## src/rtl/icache_refill_unit_if.sv

```systemverilog
// rtl/icache_refill_unit_if.sv - refill unit bus bundle: miss/redirect in, memory burst, array writes, resume out
// Ports (master = refill unit, slave = tag stage / memory / arrays):
//   miss_valid, miss_pc                       tag-stage miss report
//   wb_do_branch, wb_branch_target,
//   wb_icache_invalidate                      writeback redirect / invalidate
//   mem_req_valid/ready/addr, mem_rsp_valid/data   line read request and in-order response words
//   data_wr_*                                 data array write port
//   tag_wr_*                                  tag array write port
//   resume_fetch, resume_pc, busy             fetch restart and status
interface icache_refill_unit_if #(
  parameter int NUM_SETS   = 64,
  parameter int NUM_WAYS   = 2,
  parameter int LINE_WORDS = 8,
  parameter int ADDR_W     = 32
);
  localparam int OFF_W  = $clog2(LINE_WORDS * 4);
  localparam int SET_W  = $clog2(NUM_SETS);
  localparam int TAG_W  = ADDR_W - SET_W - OFF_W;
  localparam int WORD_W = $clog2(LINE_WORDS);
  localparam int WAY_W  = (NUM_WAYS > 1) ? $clog2(NUM_WAYS) : 1;

  logic              miss_valid;
  logic [ADDR_W-1:0] miss_pc;
  logic              wb_do_branch;
  logic [ADDR_W-1:0] wb_branch_target;
  logic              wb_icache_invalidate;
  logic              mem_req_valid;
  logic              mem_req_ready;
  logic [ADDR_W-1:0] mem_req_addr;
  logic              mem_rsp_valid;
  logic [31:0]       mem_rsp_data;
  logic              data_wr_en;
  logic [SET_W-1:0]  data_wr_set;
  logic [WAY_W-1:0]  data_wr_way;
  logic [WORD_W-1:0] data_wr_word;
  logic [31:0]       data_wr_data;
  logic              tag_wr_en;
  logic [SET_W-1:0]  tag_wr_set;
  logic [NUM_WAYS-1:0] tag_wr_way_mask;
  logic [TAG_W-1:0]  tag_wr_tag;
  logic              tag_wr_valid;
  logic              resume_fetch;
  logic [ADDR_W-1:0] resume_pc;
  logic              busy;

  modport master (
    input  miss_valid, miss_pc, wb_do_branch, wb_branch_target, wb_icache_invalidate,
    input  mem_req_ready, mem_rsp_valid, mem_rsp_data,
    output mem_req_valid, mem_req_addr,
    output data_wr_en, data_wr_set, data_wr_way, data_wr_word, data_wr_data,
    output tag_wr_en, tag_wr_set, tag_wr_way_mask, tag_wr_tag, tag_wr_valid,
    output resume_fetch, resume_pc, busy
  );

  modport slave (
    output miss_valid, miss_pc, wb_do_branch, wb_branch_target, wb_icache_invalidate,
    output mem_req_ready, mem_rsp_valid, mem_rsp_data,
    input  mem_req_valid, mem_req_addr,
    input  data_wr_en, data_wr_set, data_wr_way, data_wr_word, data_wr_data,
    input  tag_wr_en, tag_wr_set, tag_wr_way_mask, tag_wr_tag, tag_wr_valid,
    input  resume_fetch, resume_pc, busy
  );
endinterface

```

## src/rtl/icache_refill_unit.sv

```systemverilog
// rtl/icache_refill_unit.sv - I-cache miss/refill controller with invalidate sweep and fetch resume
// Ports:
//   i_clk  clock
//   i_rst  synchronous reset, active-high
//   bus    icache_refill_unit_if.master (miss/redirect in, memory request/response,
//          data/tag array write ports, resume_fetch/resume_pc/busy)
module icache_refill_unit #(
  parameter int NUM_SETS   = 64,
  parameter int NUM_WAYS   = 2,
  parameter int LINE_WORDS = 8,
  parameter int ADDR_W     = 32,
  parameter logic [ADDR_W-1:0] RESET_PC = '0
) (
  input  logic i_clk,
  input  logic i_rst,
  icache_refill_unit_if.master bus
);
  localparam int OFF_W  = $clog2(LINE_WORDS * 4);
  localparam int SET_W  = $clog2(NUM_SETS);
  localparam int TAG_W  = ADDR_W - SET_W - OFF_W;
  localparam int WORD_W = $clog2(LINE_WORDS);
  localparam int WAY_W  = (NUM_WAYS > 1) ? $clog2(NUM_WAYS) : 1;

  typedef enum logic [2:0] {S_SWEEP, S_IDLE, S_REQ, S_FILL, S_RESUME} state_t;

  state_t              r_state;
  logic [SET_W-1:0]    r_set_ctr;
  logic [WORD_W-1:0]   r_word_ctr;
  logic [WAY_W-1:0]    r_victim;
  logic [WAY_W-1:0]    r_way;
  logic [SET_W-1:0]    r_set;
  logic [TAG_W-1:0]    r_tag;
  logic [ADDR_W-1:0]   r_target;
  logic                r_pend_inv;
  // Redirect seen in RESUME, replayed by IDLE on the following cycle.
  logic                r_pend_br;
  logic                r_pend_br_inv;

  logic                r_mem_req_valid;
  logic [ADDR_W-1:0]   r_mem_req_addr;
  logic                r_data_wr_en;
  logic [SET_W-1:0]    r_data_wr_set;
  logic [WAY_W-1:0]    r_data_wr_way;
  logic [WORD_W-1:0]   r_data_wr_word;
  logic [31:0]         r_data_wr_data;
  logic                r_tag_wr_en;
  logic [SET_W-1:0]    r_tag_wr_set;
  logic [NUM_WAYS-1:0] r_tag_wr_way_mask;
  logic [TAG_W-1:0]    r_tag_wr_tag;
  logic                r_tag_wr_valid;
  logic                r_resume_fetch;
  logic [ADDR_W-1:0]   r_resume_pc;

  logic                w_redirect;
  logic                w_inv;
  logic                w_idle_br;
  logic                w_idle_inv;
  logic [WAY_W-1:0]    w_victim_next;
  logic                w_last_word;

  assign w_redirect    = bus.wb_do_branch;
  assign w_inv         = bus.wb_do_branch & bus.wb_icache_invalidate;
  assign w_idle_br     = w_redirect | r_pend_br;
  assign w_idle_inv    = w_redirect ? w_inv : (r_pend_br & r_pend_br_inv);
  assign w_victim_next = (NUM_WAYS == 1) ? '0 : WAY_W'(r_victim + 1'b1);
  assign w_last_word   = (r_word_ctr == WORD_W'(LINE_WORDS - 1));

  always_ff @(posedge i_clk) begin
    if (i_rst) begin
      r_state           <= S_SWEEP;
      r_set_ctr         <= '0;
      r_word_ctr        <= '0;
      r_victim          <= '0;
      r_way             <= '0;
      r_set             <= '0;
      r_tag             <= '0;
      r_target          <= RESET_PC;
      r_pend_inv        <= 1'b0;
      r_pend_br         <= 1'b0;
      r_pend_br_inv     <= 1'b0;
      r_mem_req_valid   <= 1'b0;
      r_mem_req_addr    <= '0;
      r_data_wr_en      <= 1'b0;
      r_data_wr_set     <= '0;
      r_data_wr_way     <= '0;
      r_data_wr_word    <= '0;
      r_data_wr_data    <= '0;
      r_tag_wr_en       <= 1'b0;
      r_tag_wr_set      <= '0;
      r_tag_wr_way_mask <= '0;
      r_tag_wr_tag      <= '0;
      r_tag_wr_valid    <= 1'b0;
      r_resume_fetch    <= 1'b0;
      r_resume_pc       <= '0;
    end else begin
      r_data_wr_en   <= 1'b0;
      r_tag_wr_en    <= 1'b0;
      r_resume_fetch <= 1'b0;

      case (r_state)
        S_SWEEP: begin
          r_tag_wr_en       <= 1'b1;
          r_tag_wr_set      <= r_set_ctr;
          r_tag_wr_way_mask <= '1;
          r_tag_wr_tag      <= '0;
          r_tag_wr_valid    <= 1'b0;
          if (w_redirect) r_target <= bus.wb_branch_target;
          // A fresh invalidate restarts the sweep so every set is cleared after it.
          if (w_inv) begin
            r_set_ctr <= '0;
          end else if (r_set_ctr == SET_W'(NUM_SETS - 1)) begin
            r_set_ctr <= '0;
            r_state   <= S_RESUME;
          end else begin
            r_set_ctr <= r_set_ctr + 1'b1;
          end
        end

        S_IDLE: begin
          r_pend_br     <= 1'b0;
          r_pend_br_inv <= 1'b0;
          if (w_redirect) r_target <= bus.wb_branch_target;
          if (w_idle_br && w_idle_inv) begin
            r_pend_inv <= 1'b0;
            r_set_ctr  <= '0;
            r_state    <= S_SWEEP;
          end else if (w_idle_br) begin
            // Miss belongs to the wrong path; drop it.
            r_state <= S_IDLE;
          end else if (bus.miss_valid) begin
            r_set           <= bus.miss_pc[OFF_W +: SET_W];
            r_tag           <= bus.miss_pc[ADDR_W-1 -: TAG_W];
            r_way           <= r_victim;
            r_target        <= bus.miss_pc;
            r_mem_req_valid <= 1'b1;
            r_mem_req_addr  <= {bus.miss_pc[ADDR_W-1:OFF_W], {OFF_W{1'b0}}};
            r_state         <= S_REQ;
          end
        end

        S_REQ: begin
          if (w_redirect) r_target <= bus.wb_branch_target;
          if (w_inv) r_pend_inv <= 1'b1;
          // mem_req_valid is already high in this state, so ready completes the handshake.
          if (bus.mem_req_ready) begin
            r_mem_req_valid <= 1'b0;
            r_word_ctr      <= '0;
            r_state         <= S_FILL;
          end
        end

        S_FILL: begin
          if (w_redirect) r_target <= bus.wb_branch_target;
          if (w_inv) r_pend_inv <= 1'b1;
          if (bus.mem_rsp_valid) begin
            r_data_wr_en   <= 1'b1;
            r_data_wr_set  <= r_set;
            r_data_wr_way  <= r_way;
            r_data_wr_word <= r_word_ctr;
            r_data_wr_data <= bus.mem_rsp_data;
            r_word_ctr     <= r_word_ctr + 1'b1;
            if (w_last_word) begin
              r_tag_wr_en       <= 1'b1;
              r_tag_wr_set      <= r_set;
              r_tag_wr_way_mask <= NUM_WAYS'(1) << r_way;
              r_tag_wr_tag      <= r_tag;
              r_tag_wr_valid    <= 1'b1;
              r_victim          <= w_victim_next;
              // Invalidate seen during the refill sweeps first, wiping the line just filled.
              if (r_pend_inv || w_inv) begin
                r_pend_inv <= 1'b0;
                r_set_ctr  <= '0;
                r_state    <= S_SWEEP;
              end else begin
                r_state <= S_RESUME;
              end
            end
          end
        end

        S_RESUME: begin
          r_resume_fetch <= 1'b1;
          r_resume_pc    <= r_target;
          r_state        <= S_IDLE;
          if (w_redirect) begin
            r_target      <= bus.wb_branch_target;
            r_pend_br     <= 1'b1;
            r_pend_br_inv <= w_inv;
          end
        end

        default: r_state <= S_IDLE;
      endcase
    end
  end

  assign bus.mem_req_valid   = r_mem_req_valid;
  assign bus.mem_req_addr    = r_mem_req_addr;
  assign bus.data_wr_en      = r_data_wr_en;
  assign bus.data_wr_set     = r_data_wr_set;
  assign bus.data_wr_way     = r_data_wr_way;
  assign bus.data_wr_word    = r_data_wr_word;
  assign bus.data_wr_data    = r_data_wr_data;
  assign bus.tag_wr_en       = r_tag_wr_en;
  assign bus.tag_wr_set      = r_tag_wr_set;
  assign bus.tag_wr_way_mask = r_tag_wr_way_mask;
  assign bus.tag_wr_tag      = r_tag_wr_tag;
  assign bus.tag_wr_valid    = r_tag_wr_valid;
  assign bus.resume_fetch    = r_resume_fetch;
  assign bus.resume_pc       = r_resume_pc;
  assign bus.busy            = (r_state != S_IDLE);
endmodule
```

## src/flat_wrapper.sv

```systemverilog
// flat-port wrapper written by rule: the top's interface ports become plain ports
module icache_refill_unit_flat 
#(
  parameter int NUM_SETS   = 64,
  parameter int NUM_WAYS   = 2,
  parameter int LINE_WORDS = 8,
  parameter int ADDR_W     = 32,
  parameter logic [ADDR_W-1:0] RESET_PC = '0
)
  (i_clk, i_rst, bus_miss_valid, bus_miss_pc, bus_wb_do_branch, bus_wb_branch_target, bus_wb_icache_invalidate, bus_mem_req_ready, bus_mem_rsp_valid, bus_mem_rsp_data, bus_mem_req_valid, bus_mem_req_addr, bus_data_wr_en, bus_data_wr_set, bus_data_wr_way, bus_data_wr_word, bus_data_wr_data, bus_tag_wr_en, bus_tag_wr_set, bus_tag_wr_way_mask, bus_tag_wr_tag, bus_tag_wr_valid, bus_resume_fetch, bus_resume_pc, bus_busy);
  icache_refill_unit_if #(.NUM_SETS(NUM_SETS), .NUM_WAYS(NUM_WAYS), .LINE_WORDS(LINE_WORDS), .ADDR_W(ADDR_W)) bus_i ();
  input  logic i_clk;
  input  logic i_rst;
  input wire logic [$bits(bus_i.miss_valid)-1:0] bus_miss_valid;
  input wire logic [$bits(bus_i.miss_pc)-1:0] bus_miss_pc;
  input wire logic [$bits(bus_i.wb_do_branch)-1:0] bus_wb_do_branch;
  input wire logic [$bits(bus_i.wb_branch_target)-1:0] bus_wb_branch_target;
  input wire logic [$bits(bus_i.wb_icache_invalidate)-1:0] bus_wb_icache_invalidate;
  input wire logic [$bits(bus_i.mem_req_ready)-1:0] bus_mem_req_ready;
  input wire logic [$bits(bus_i.mem_rsp_valid)-1:0] bus_mem_rsp_valid;
  input wire logic [$bits(bus_i.mem_rsp_data)-1:0] bus_mem_rsp_data;
  output wire logic [$bits(bus_i.mem_req_valid)-1:0] bus_mem_req_valid;
  output wire logic [$bits(bus_i.mem_req_addr)-1:0] bus_mem_req_addr;
  output wire logic [$bits(bus_i.data_wr_en)-1:0] bus_data_wr_en;
  output wire logic [$bits(bus_i.data_wr_set)-1:0] bus_data_wr_set;
  output wire logic [$bits(bus_i.data_wr_way)-1:0] bus_data_wr_way;
  output wire logic [$bits(bus_i.data_wr_word)-1:0] bus_data_wr_word;
  output wire logic [$bits(bus_i.data_wr_data)-1:0] bus_data_wr_data;
  output wire logic [$bits(bus_i.tag_wr_en)-1:0] bus_tag_wr_en;
  output wire logic [$bits(bus_i.tag_wr_set)-1:0] bus_tag_wr_set;
  output wire logic [$bits(bus_i.tag_wr_way_mask)-1:0] bus_tag_wr_way_mask;
  output wire logic [$bits(bus_i.tag_wr_tag)-1:0] bus_tag_wr_tag;
  output wire logic [$bits(bus_i.tag_wr_valid)-1:0] bus_tag_wr_valid;
  output wire logic [$bits(bus_i.resume_fetch)-1:0] bus_resume_fetch;
  output wire logic [$bits(bus_i.resume_pc)-1:0] bus_resume_pc;
  output wire logic [$bits(bus_i.busy)-1:0] bus_busy;
  assign bus_i.miss_valid = bus_miss_valid;
  assign bus_i.miss_pc = bus_miss_pc;
  assign bus_i.wb_do_branch = bus_wb_do_branch;
  assign bus_i.wb_branch_target = bus_wb_branch_target;
  assign bus_i.wb_icache_invalidate = bus_wb_icache_invalidate;
  assign bus_i.mem_req_ready = bus_mem_req_ready;
  assign bus_i.mem_rsp_valid = bus_mem_rsp_valid;
  assign bus_i.mem_rsp_data = bus_mem_rsp_data;
  assign bus_mem_req_valid = bus_i.mem_req_valid;
  assign bus_mem_req_addr = bus_i.mem_req_addr;
  assign bus_data_wr_en = bus_i.data_wr_en;
  assign bus_data_wr_set = bus_i.data_wr_set;
  assign bus_data_wr_way = bus_i.data_wr_way;
  assign bus_data_wr_word = bus_i.data_wr_word;
  assign bus_data_wr_data = bus_i.data_wr_data;
  assign bus_tag_wr_en = bus_i.tag_wr_en;
  assign bus_tag_wr_set = bus_i.tag_wr_set;
  assign bus_tag_wr_way_mask = bus_i.tag_wr_way_mask;
  assign bus_tag_wr_tag = bus_i.tag_wr_tag;
  assign bus_tag_wr_valid = bus_i.tag_wr_valid;
  assign bus_resume_fetch = bus_i.resume_fetch;
  assign bus_resume_pc = bus_i.resume_pc;
  assign bus_busy = bus_i.busy;
  icache_refill_unit #(.NUM_SETS(NUM_SETS), .NUM_WAYS(NUM_WAYS), .LINE_WORDS(LINE_WORDS), .ADDR_W(ADDR_W), .RESET_PC(RESET_PC)) u_core (.i_clk(i_clk), .i_rst(i_rst), .bus(bus_i));
endmodule
```

## config.mk

```make
export PLATFORM = asap7
export DESIGN_NAME = icache_refill_unit_flat
export DESIGN_NICKNAME = d
export VERILOG_FILES = /design/src/rtl/icache_refill_unit_if.sv /design/src/rtl/icache_refill_unit.sv /design/src/flat_wrapper.sv
export SDC_FILE = /design/constraint.sdc
export NUM_CORES = 1
export LEC_CHECK = 0
export BUFFER_PORTS_ARGS = -buffer_cell BUFx2_ASAP7_75t_R
export CAP_MARGIN = 15
export CORE_MARGIN = 1
export CORE_UTILIZATION = 48
export CORNER = BC
export DETAILED_ROUTE_END_ITERATION = 12
export GPL_TIMING_DRIVEN = 0
export PLACE_DENSITY = 0.82
export SYNTH_ARGS = -nofsm -noshare
export SYNTH_HDL_FRONTEND = slang
export SYNTH_SLANG_ARGS = --single-unit
```

## constraint.sdc

```tcl
# times in ps, capacitances in fF
create_clock -name i_clk -period 310 [get_ports i_clk]
set_input_delay 31 -clock i_clk [delete_from_list [all_inputs] [get_ports i_clk]]
set_output_delay 31 -clock i_clk [all_outputs]
set_load 1 [all_outputs]
```

==> flow_summary.yaml, run 1 <==
run_status:
  status: "complete, no violations"
placed_design:
  dp_worst_setup_slack_ps: 88.4
  post_dp_cell_area_sq_um: 137
  portBuffers: 238
  gp_congestion: 0.583
  dp_hpwl_um: 2280
die:
  die_w_um: 17.6
  start_util: 0.487
  die_area_sq_um: 309
  rows: 57
  fp.dieH_um: 17.6
  core_area_sq_um: 239
  io_pins: 244
detailed_routing:
  wl_m3_um: 1590
  wl_m4_um: 312
  drc: 0
  route.vias.total: 9961
  wl_m2_um: 1040
  vias_per_cell: 6.96
  routedWlPerCell_um: 2.22
  drt-initial-drc-count: 298
  ant_nets: 0
  routed_wl_um: 3180
  first_pass_iters: 4
critical_path:
  setup.worst_path.class: "flip-flop to flip-flop"
  crit_fanout: 10
  crit_required_ps: 364
  crit_path_top_delay_cell: "DFFHQNx1"
  worstPathCellList: "BUFx3, INVx3, AND5x2, OAI21x1, BUFx2, AO221x1, BUFx2, AND3x1"
  crit_path_frequent_cell: "BUFx2"
  cp_num_buf_inv: 4
  critical-path-top-delay-family: "buffers and inverters"
  critPathMaxStageDelay_ps: 37
  cp_data_arrival_time_ps: 285
  startpoint_type: "flip-flop"
  end_kind: "flip-flop"
layout:
  final_core_utilization: 0.648
  syn2layout_area_growth_pct: 33.1
  diodes: 0
  final_cell_mix: "BUFx2 (461), DFFHQNx1 (184), INVx1 (148)"
  n_fill_cell: 1125
  fin_area_sq_um: 155
  final_common_cell: "BUFx2"
  drive_gt1_frac: 0.543
  nets: 1408
sta:
  finalCritPeriodShare: 0.744
  tns_ps: 0
  clock-skew-final_ps: 4.79
  maxSlewViolCount: 0
  tightest_slew_ps: 63.5
  setup_ws_ps: 79.2
  fin_crit_ps: 231
  rsz0062_at_grt: "false"
  finalHoldViolations: 0
  max_freq_mhz: 4330
  relSlewSlack: 0.802
  setup_viol_count_final: 0
logic_synthesis:
  synth_cell_types: 35
  ys.warnings.count: 1
  synth_cells: 889
  avgSynthCellArea_sq_um: 0.131
  synth_top_cell_area_share: 0.460
  synth.area.top_cells: "DFFHQNx1 (46%), OA211x2 (11%), NAND2x1 (6.2%), INVx1 (5.6%), AO221x1 (4.3%)"
  synth_area_sq_um: 117
  ys_ff_latch: 184
  synth.largest_area_cell: "DFFHQNx1"
  seq_area_frac_synth: 0.460
global_route:
  overflow: 0
  grt_pass1_wl_um: 4640
  grt_max_degree: 17
  grt_pass1_vias: 9126
  grt_use_total: 0.120
clocking:
  cts_tree: "built"
  cts_made_buffers: 17
  cts_resized: 0
  clockRootBuffer: "BUFx4"
  cts_max_level: 4
  clk_latency_ps: 64
  cts_buffer_depth: 2
  cts.reportedPaths.clkPinSlew_ps: 14
  clkSinkCount: 184
flow_run:
  drv_cap: 0
pwr:
  total_power_w: 0.00298
  p_leak_nw: 103
  powerDensity_nw_per_um2: 19200
  ir_drop_v: 0.00844
hold_path:
  min_path_type: "input port to flip-flop"
logic make-up after synthesis:
group,share of synthesized area
xor gates and xnor gates,0.00138
AOI/OAI and AO/OA,0.244
buffers and inverters,0.107
DFF,0.460
and+or+nand+nor,0.187
other,0.000375
area by class of cell:
class | instances | area (sq um) | share of cell area
clock buffers | 24 | 5.42 | 0.0350
flip-flops and latches | 184 | 53.7 | 0.346
multi-input cells | 478 | 50.4 | 0.325
repair buffers | 393 | 28.6 | 0.185
plain buffers | 76 | 5.82 | 0.0375
clock inverters | 8 | 0.991 | 0.00639
inverters | 150 | 6.60 | 0.0426
well taps | 114 | 3.32 | 0.0214
tie cells | 5 | 0.219 | 0.00141
path summary, 6_finish.rpt:
path                      from                   endpoint  slack (ps)  cells past startpoint
max reg2reg  u_core.r_state[0]         u_core.r_target[4]          79                      8
min reg2reg   u_core.r_tag[18]  u_core.bus.tag_wr_tag[18]          45                      2
min             bus_miss_pc[7]            u_core.r_set[2]           4                      3
max          u_core.r_state[0]         u_core.r_target[4]          79                      8
per-stage QoR:
stage,hold slack [ps],cells
after floorplan,41.4,893
after global placement,44.9,1245
after detailed placement,46.7,1245
after CTS,0.0963,1416
after global routing,0.600,1432
final,3.73,1432
worst min-delay path: stages:
cell	delay, ps
BUFx2	11
BUFx2	13
OA211x2	21
cells in the mapped netlist, drive strengths merged:
master and count:
OR2 43, AO221 34, OAI22 22, OR3 9, NOR2 9, XOR2 1, AND4 1, NAND2 84
BUF 76, OAI21 4, AND3 46, OR5 1, AND5 4, AOI22 1, TIELO 1, AND2 34
OR4 6, INV 150, OA211 112, DFFHQN 184, AO32 1, NOR3 1, AO21 34, AOI221 2
AO22 1, OA21 21, AOI21 7
report_power, final:
group          switching [W]  internal, W
clock               0.000365     0.000514
sequential         0.0000646      0.00112
combinational       0.000469     0.000451
per-layer routing:
layer	track usage	vias up	share of wire
M2	0.244	5161	0.33
M1	-	3812	-
M4	0.0323	238	0.098
M3	0.255	750	0.50
M5	0.0524	0	0.074
M7	0	-	0
M6	0	0	0
flip-flops by register name, summed over array words and instances (netlist names), 6 cells and up:
register                 flops
u_core.bus.tag_wr_set        6
u_core.r_set_ctr             6
u_core.bus.data_wr_data     32
u_core.r_tag                20
u_core.bus.tag_wr_tag       21
u_core.bus.data_wr_set       6
u_core.bus.resume_pc        32
u_core.r_target             32
what timing repair did:
item | 4_1_cts | 5_1_grt
hold endpoints to repair | 94 | 16
hold buffers | 139 | 16
setup buffers | 0 | 0
(Power assumes the default switching activity.)
==> run 2, diff against run 1 <==
- PLACE_DENSITY: 0.82 -> 0.85
- clock period: 310 -> 210 ps (I/O delays scaled with it)
==> flow_summary.yaml, run 2 (same netlist as run 1, synthesis figures left out) <==
critical_path:
  cp_num_buf_inv: 4
  cp_data_arrival_time_ps: 264
  crit_path_frequent_cell: "BUFx3"
  crit_fanout: 10
  startpoint_type: "flip-flop"
  cp-startpoint: "u_core.r_word_ctr[0]"
  setup.worst_path.class: "flip-flop to flip-flop"
  crit_path_top_delay_cell: "DFFHQNx1"
  reg2reg_setup_slack_ps: 0.3
  rr_startpoint: "u_core.r_word_ctr[0]"
  crit_required_ps: 265
  worstPathCellList: "BUFx6f, OR3x1, OR5x1, BUFx3, BUFx3, BUFx4f, OAI22x1, AND2x4"
  worst-r2r-cell-count: 8
  critPathMaxStageDelay_ps: 38
  r2r-end: "u_core.bus.tag_wr_tag[18]"
  end_kind: "flip-flop"
  critical-path-top-delay-family: "simple AND/OR/NAND/NOR gates"
die:
  die_area_sq_um: 309
  fp.dieH_um: 17.6
  io_pins: 244
  core_area_sq_um: 239
  rows: 57
  start_util: 0.487
  die_w_um: 17.6
clocking:
  cts_buffer_depth: 2
  clockRootBuffer: "BUFx4"
  cts_made_buffers: 17
  cts_max_level: 4
  cts.reportedPaths.clkPinSlew_ps: 17
  clk_latency_ps: 65
  clkSinkCount: 184
  cts_tree: "built"
pwr:
  clkPwrFrac: 0.283
  share_comb_of_total_power: 0.330
  total_power_w: 0.00453
  switchingPower_w: 0.00138
  switching_share: 0.305
  power_frac_seq: 0.387
  p_leak_nw: 109
  ir_drop_v: 0.0114
  powerDensity_nw_per_um2: 28000
  internal-power_w: 0.00314
layout:
  final_cell_mix: "BUFx2 (509), DFFHQNx1 (184), INVx1 (147)"
  regArea_sq_um: 53.7
  n_fill_cell: 1032
  nets: 1484
  multiInputGateArea_sq_um: 50.6
  diodes: 0
  final_common_cell: "BUFx2"
  drive_gt1_frac: 0.570
  syn2layout_area_growth_pct: 38.6
global_route:
  grt_pass1_wl_um: 5150
  overflow: 0
  grt_pass1_vias: 10200
  grt_max_degree: 17
  grt_use_total: 0.133
sta:
  fin_crit_ps: 210
  tns_ps: 0
  tightest_slew_ps: 54.8
  relSlewSlack: 0.829
  setup_viol_count_final: 0
  finalHoldViolations: 1
  maxSlewViolCount: 0
  clock-skew-final_ps: 4.45
  rsz0062_at_grt: "true"
  finalCritPeriodShare: 0.999
  max_freq_mhz: 4770
  timing.hold.ws_ps: -0.171
detailed_routing:
  first_pass_iters: 4
  vias_per_cell: 7.03
  routed_wl_um: 3510
  ant_nets: 0
  routedWlPerCell_um: 2.33
  drt-initial-drc-count: 295
  route.vias.total: 10600
  drc: 0
placed_design:
  gp_congestion: 0.573
  portBuffers: 238
  dp_hpwl_um: 2300
hold_path:
  min_path_type: "input port to flip-flop"
  min_to: "u_core.bus.data_wr_data[28]"
  min_from: "bus_mem_rsp_data[28]"
  min_path_cells: 4
flow_run:
  drv_cap: 0
run_status:
  violations: "hold timing"
  status: "finished, violations left"
[run 2: cell types whose count changed in the layout (fill, tap and decap cells not counted), sizes merged]
cell  delta
BUF     +74
[run 2: worst max-delay path by stage]
stage | to | slack (ps) | depth (start not counted)
final | u_core.bus.tag_wr_tag[18] | 0.3 | 8
after global routing | bus_busy | -3 | 5
after CTS | bus_busy | 0.1 | 5
after detailed placement | u_core.r_target[25] | -11 | 7
after global placement | u_core.r_target[5] | -8 | 7
after floorplan | u_core.bus.tag_wr_set[0] | 8 | 8
[run 2: area by class of cell]
class,instances,area share
well taps,114,0.0206
clock inverters,8,0.00650
flip-flops and latches,184,0.332
tie cells,5,0.00135
clock buffers,22,0.0321
repair buffers,469,0.213
plain buffers,76,0.0399
multi-input cells,478,0.313
inverters,150,0.0411
[run 2: timing repair]
| action | 4_1_cts | 5_1_grt |
|---|---|---|
| endpoints found under the hold margin | 102 | 2 |
| gates resized for setup | 13 | 19 |
| hold buffers | 214 | 2 |
| setup endpoints to repair | 48 | 95 |
| pin swaps | 1 | 5 |
| setup buffers | 4 | 8 |
| gates cloned | 0 | 3 |
[run 2: tightest hold or removal path, cell delays in order]
cell and delay (ps):
BUFx2 11, BUFx2 12, BUFx2 12, OA211x2 21
[run 2: metal layers]
layer	vias up	part of all wire	GRT usage	routed length [um]
M2	5447	0.30	0.258	1060
M1	3962	-	-	-
M5	0	0.084	0.0671	294
M4	265	0.11	0.0371	390
M6	0	0	0	0
M7	-	0	0	0
M3	916	0.50	0.288	1760
[run 2: power groups by stage]
stage          clock network (W)  registers (W)  logic [W]
2_1_floorplan                  0        0.00179   0.000973
3_3_place_gp                   0        0.00180    0.00127
3_5_place_dp                   0        0.00180    0.00128
4_1_cts                  0.00127        0.00175    0.00141
5_1_grt                  0.00131        0.00176    0.00154
6_report                 0.00128        0.00175    0.00149
[run 2: through the flow]
| stage | area (sq um) | setup WS, ps | util | hold slack, ps | std cells |
|---|---|---|---|---|---|
| finish | 162 | 0.298 | 0.675 | -0.171 | 1506 |
| global placement | 137 | -8.39 | 0.574 | 43.3 | 1245 |
| detailed placement | 137 | -11.1 | 0.574 | 43.5 | 1245 |
| CTS | 160 | 0.123 | 0.668 | 0.0742 | 1493 |
| global route | 162 | -2.53 | 0.675 | -0.143 | 1506 |
| floorplan | 117 | 8.38 | - | 31.4 | 893 |
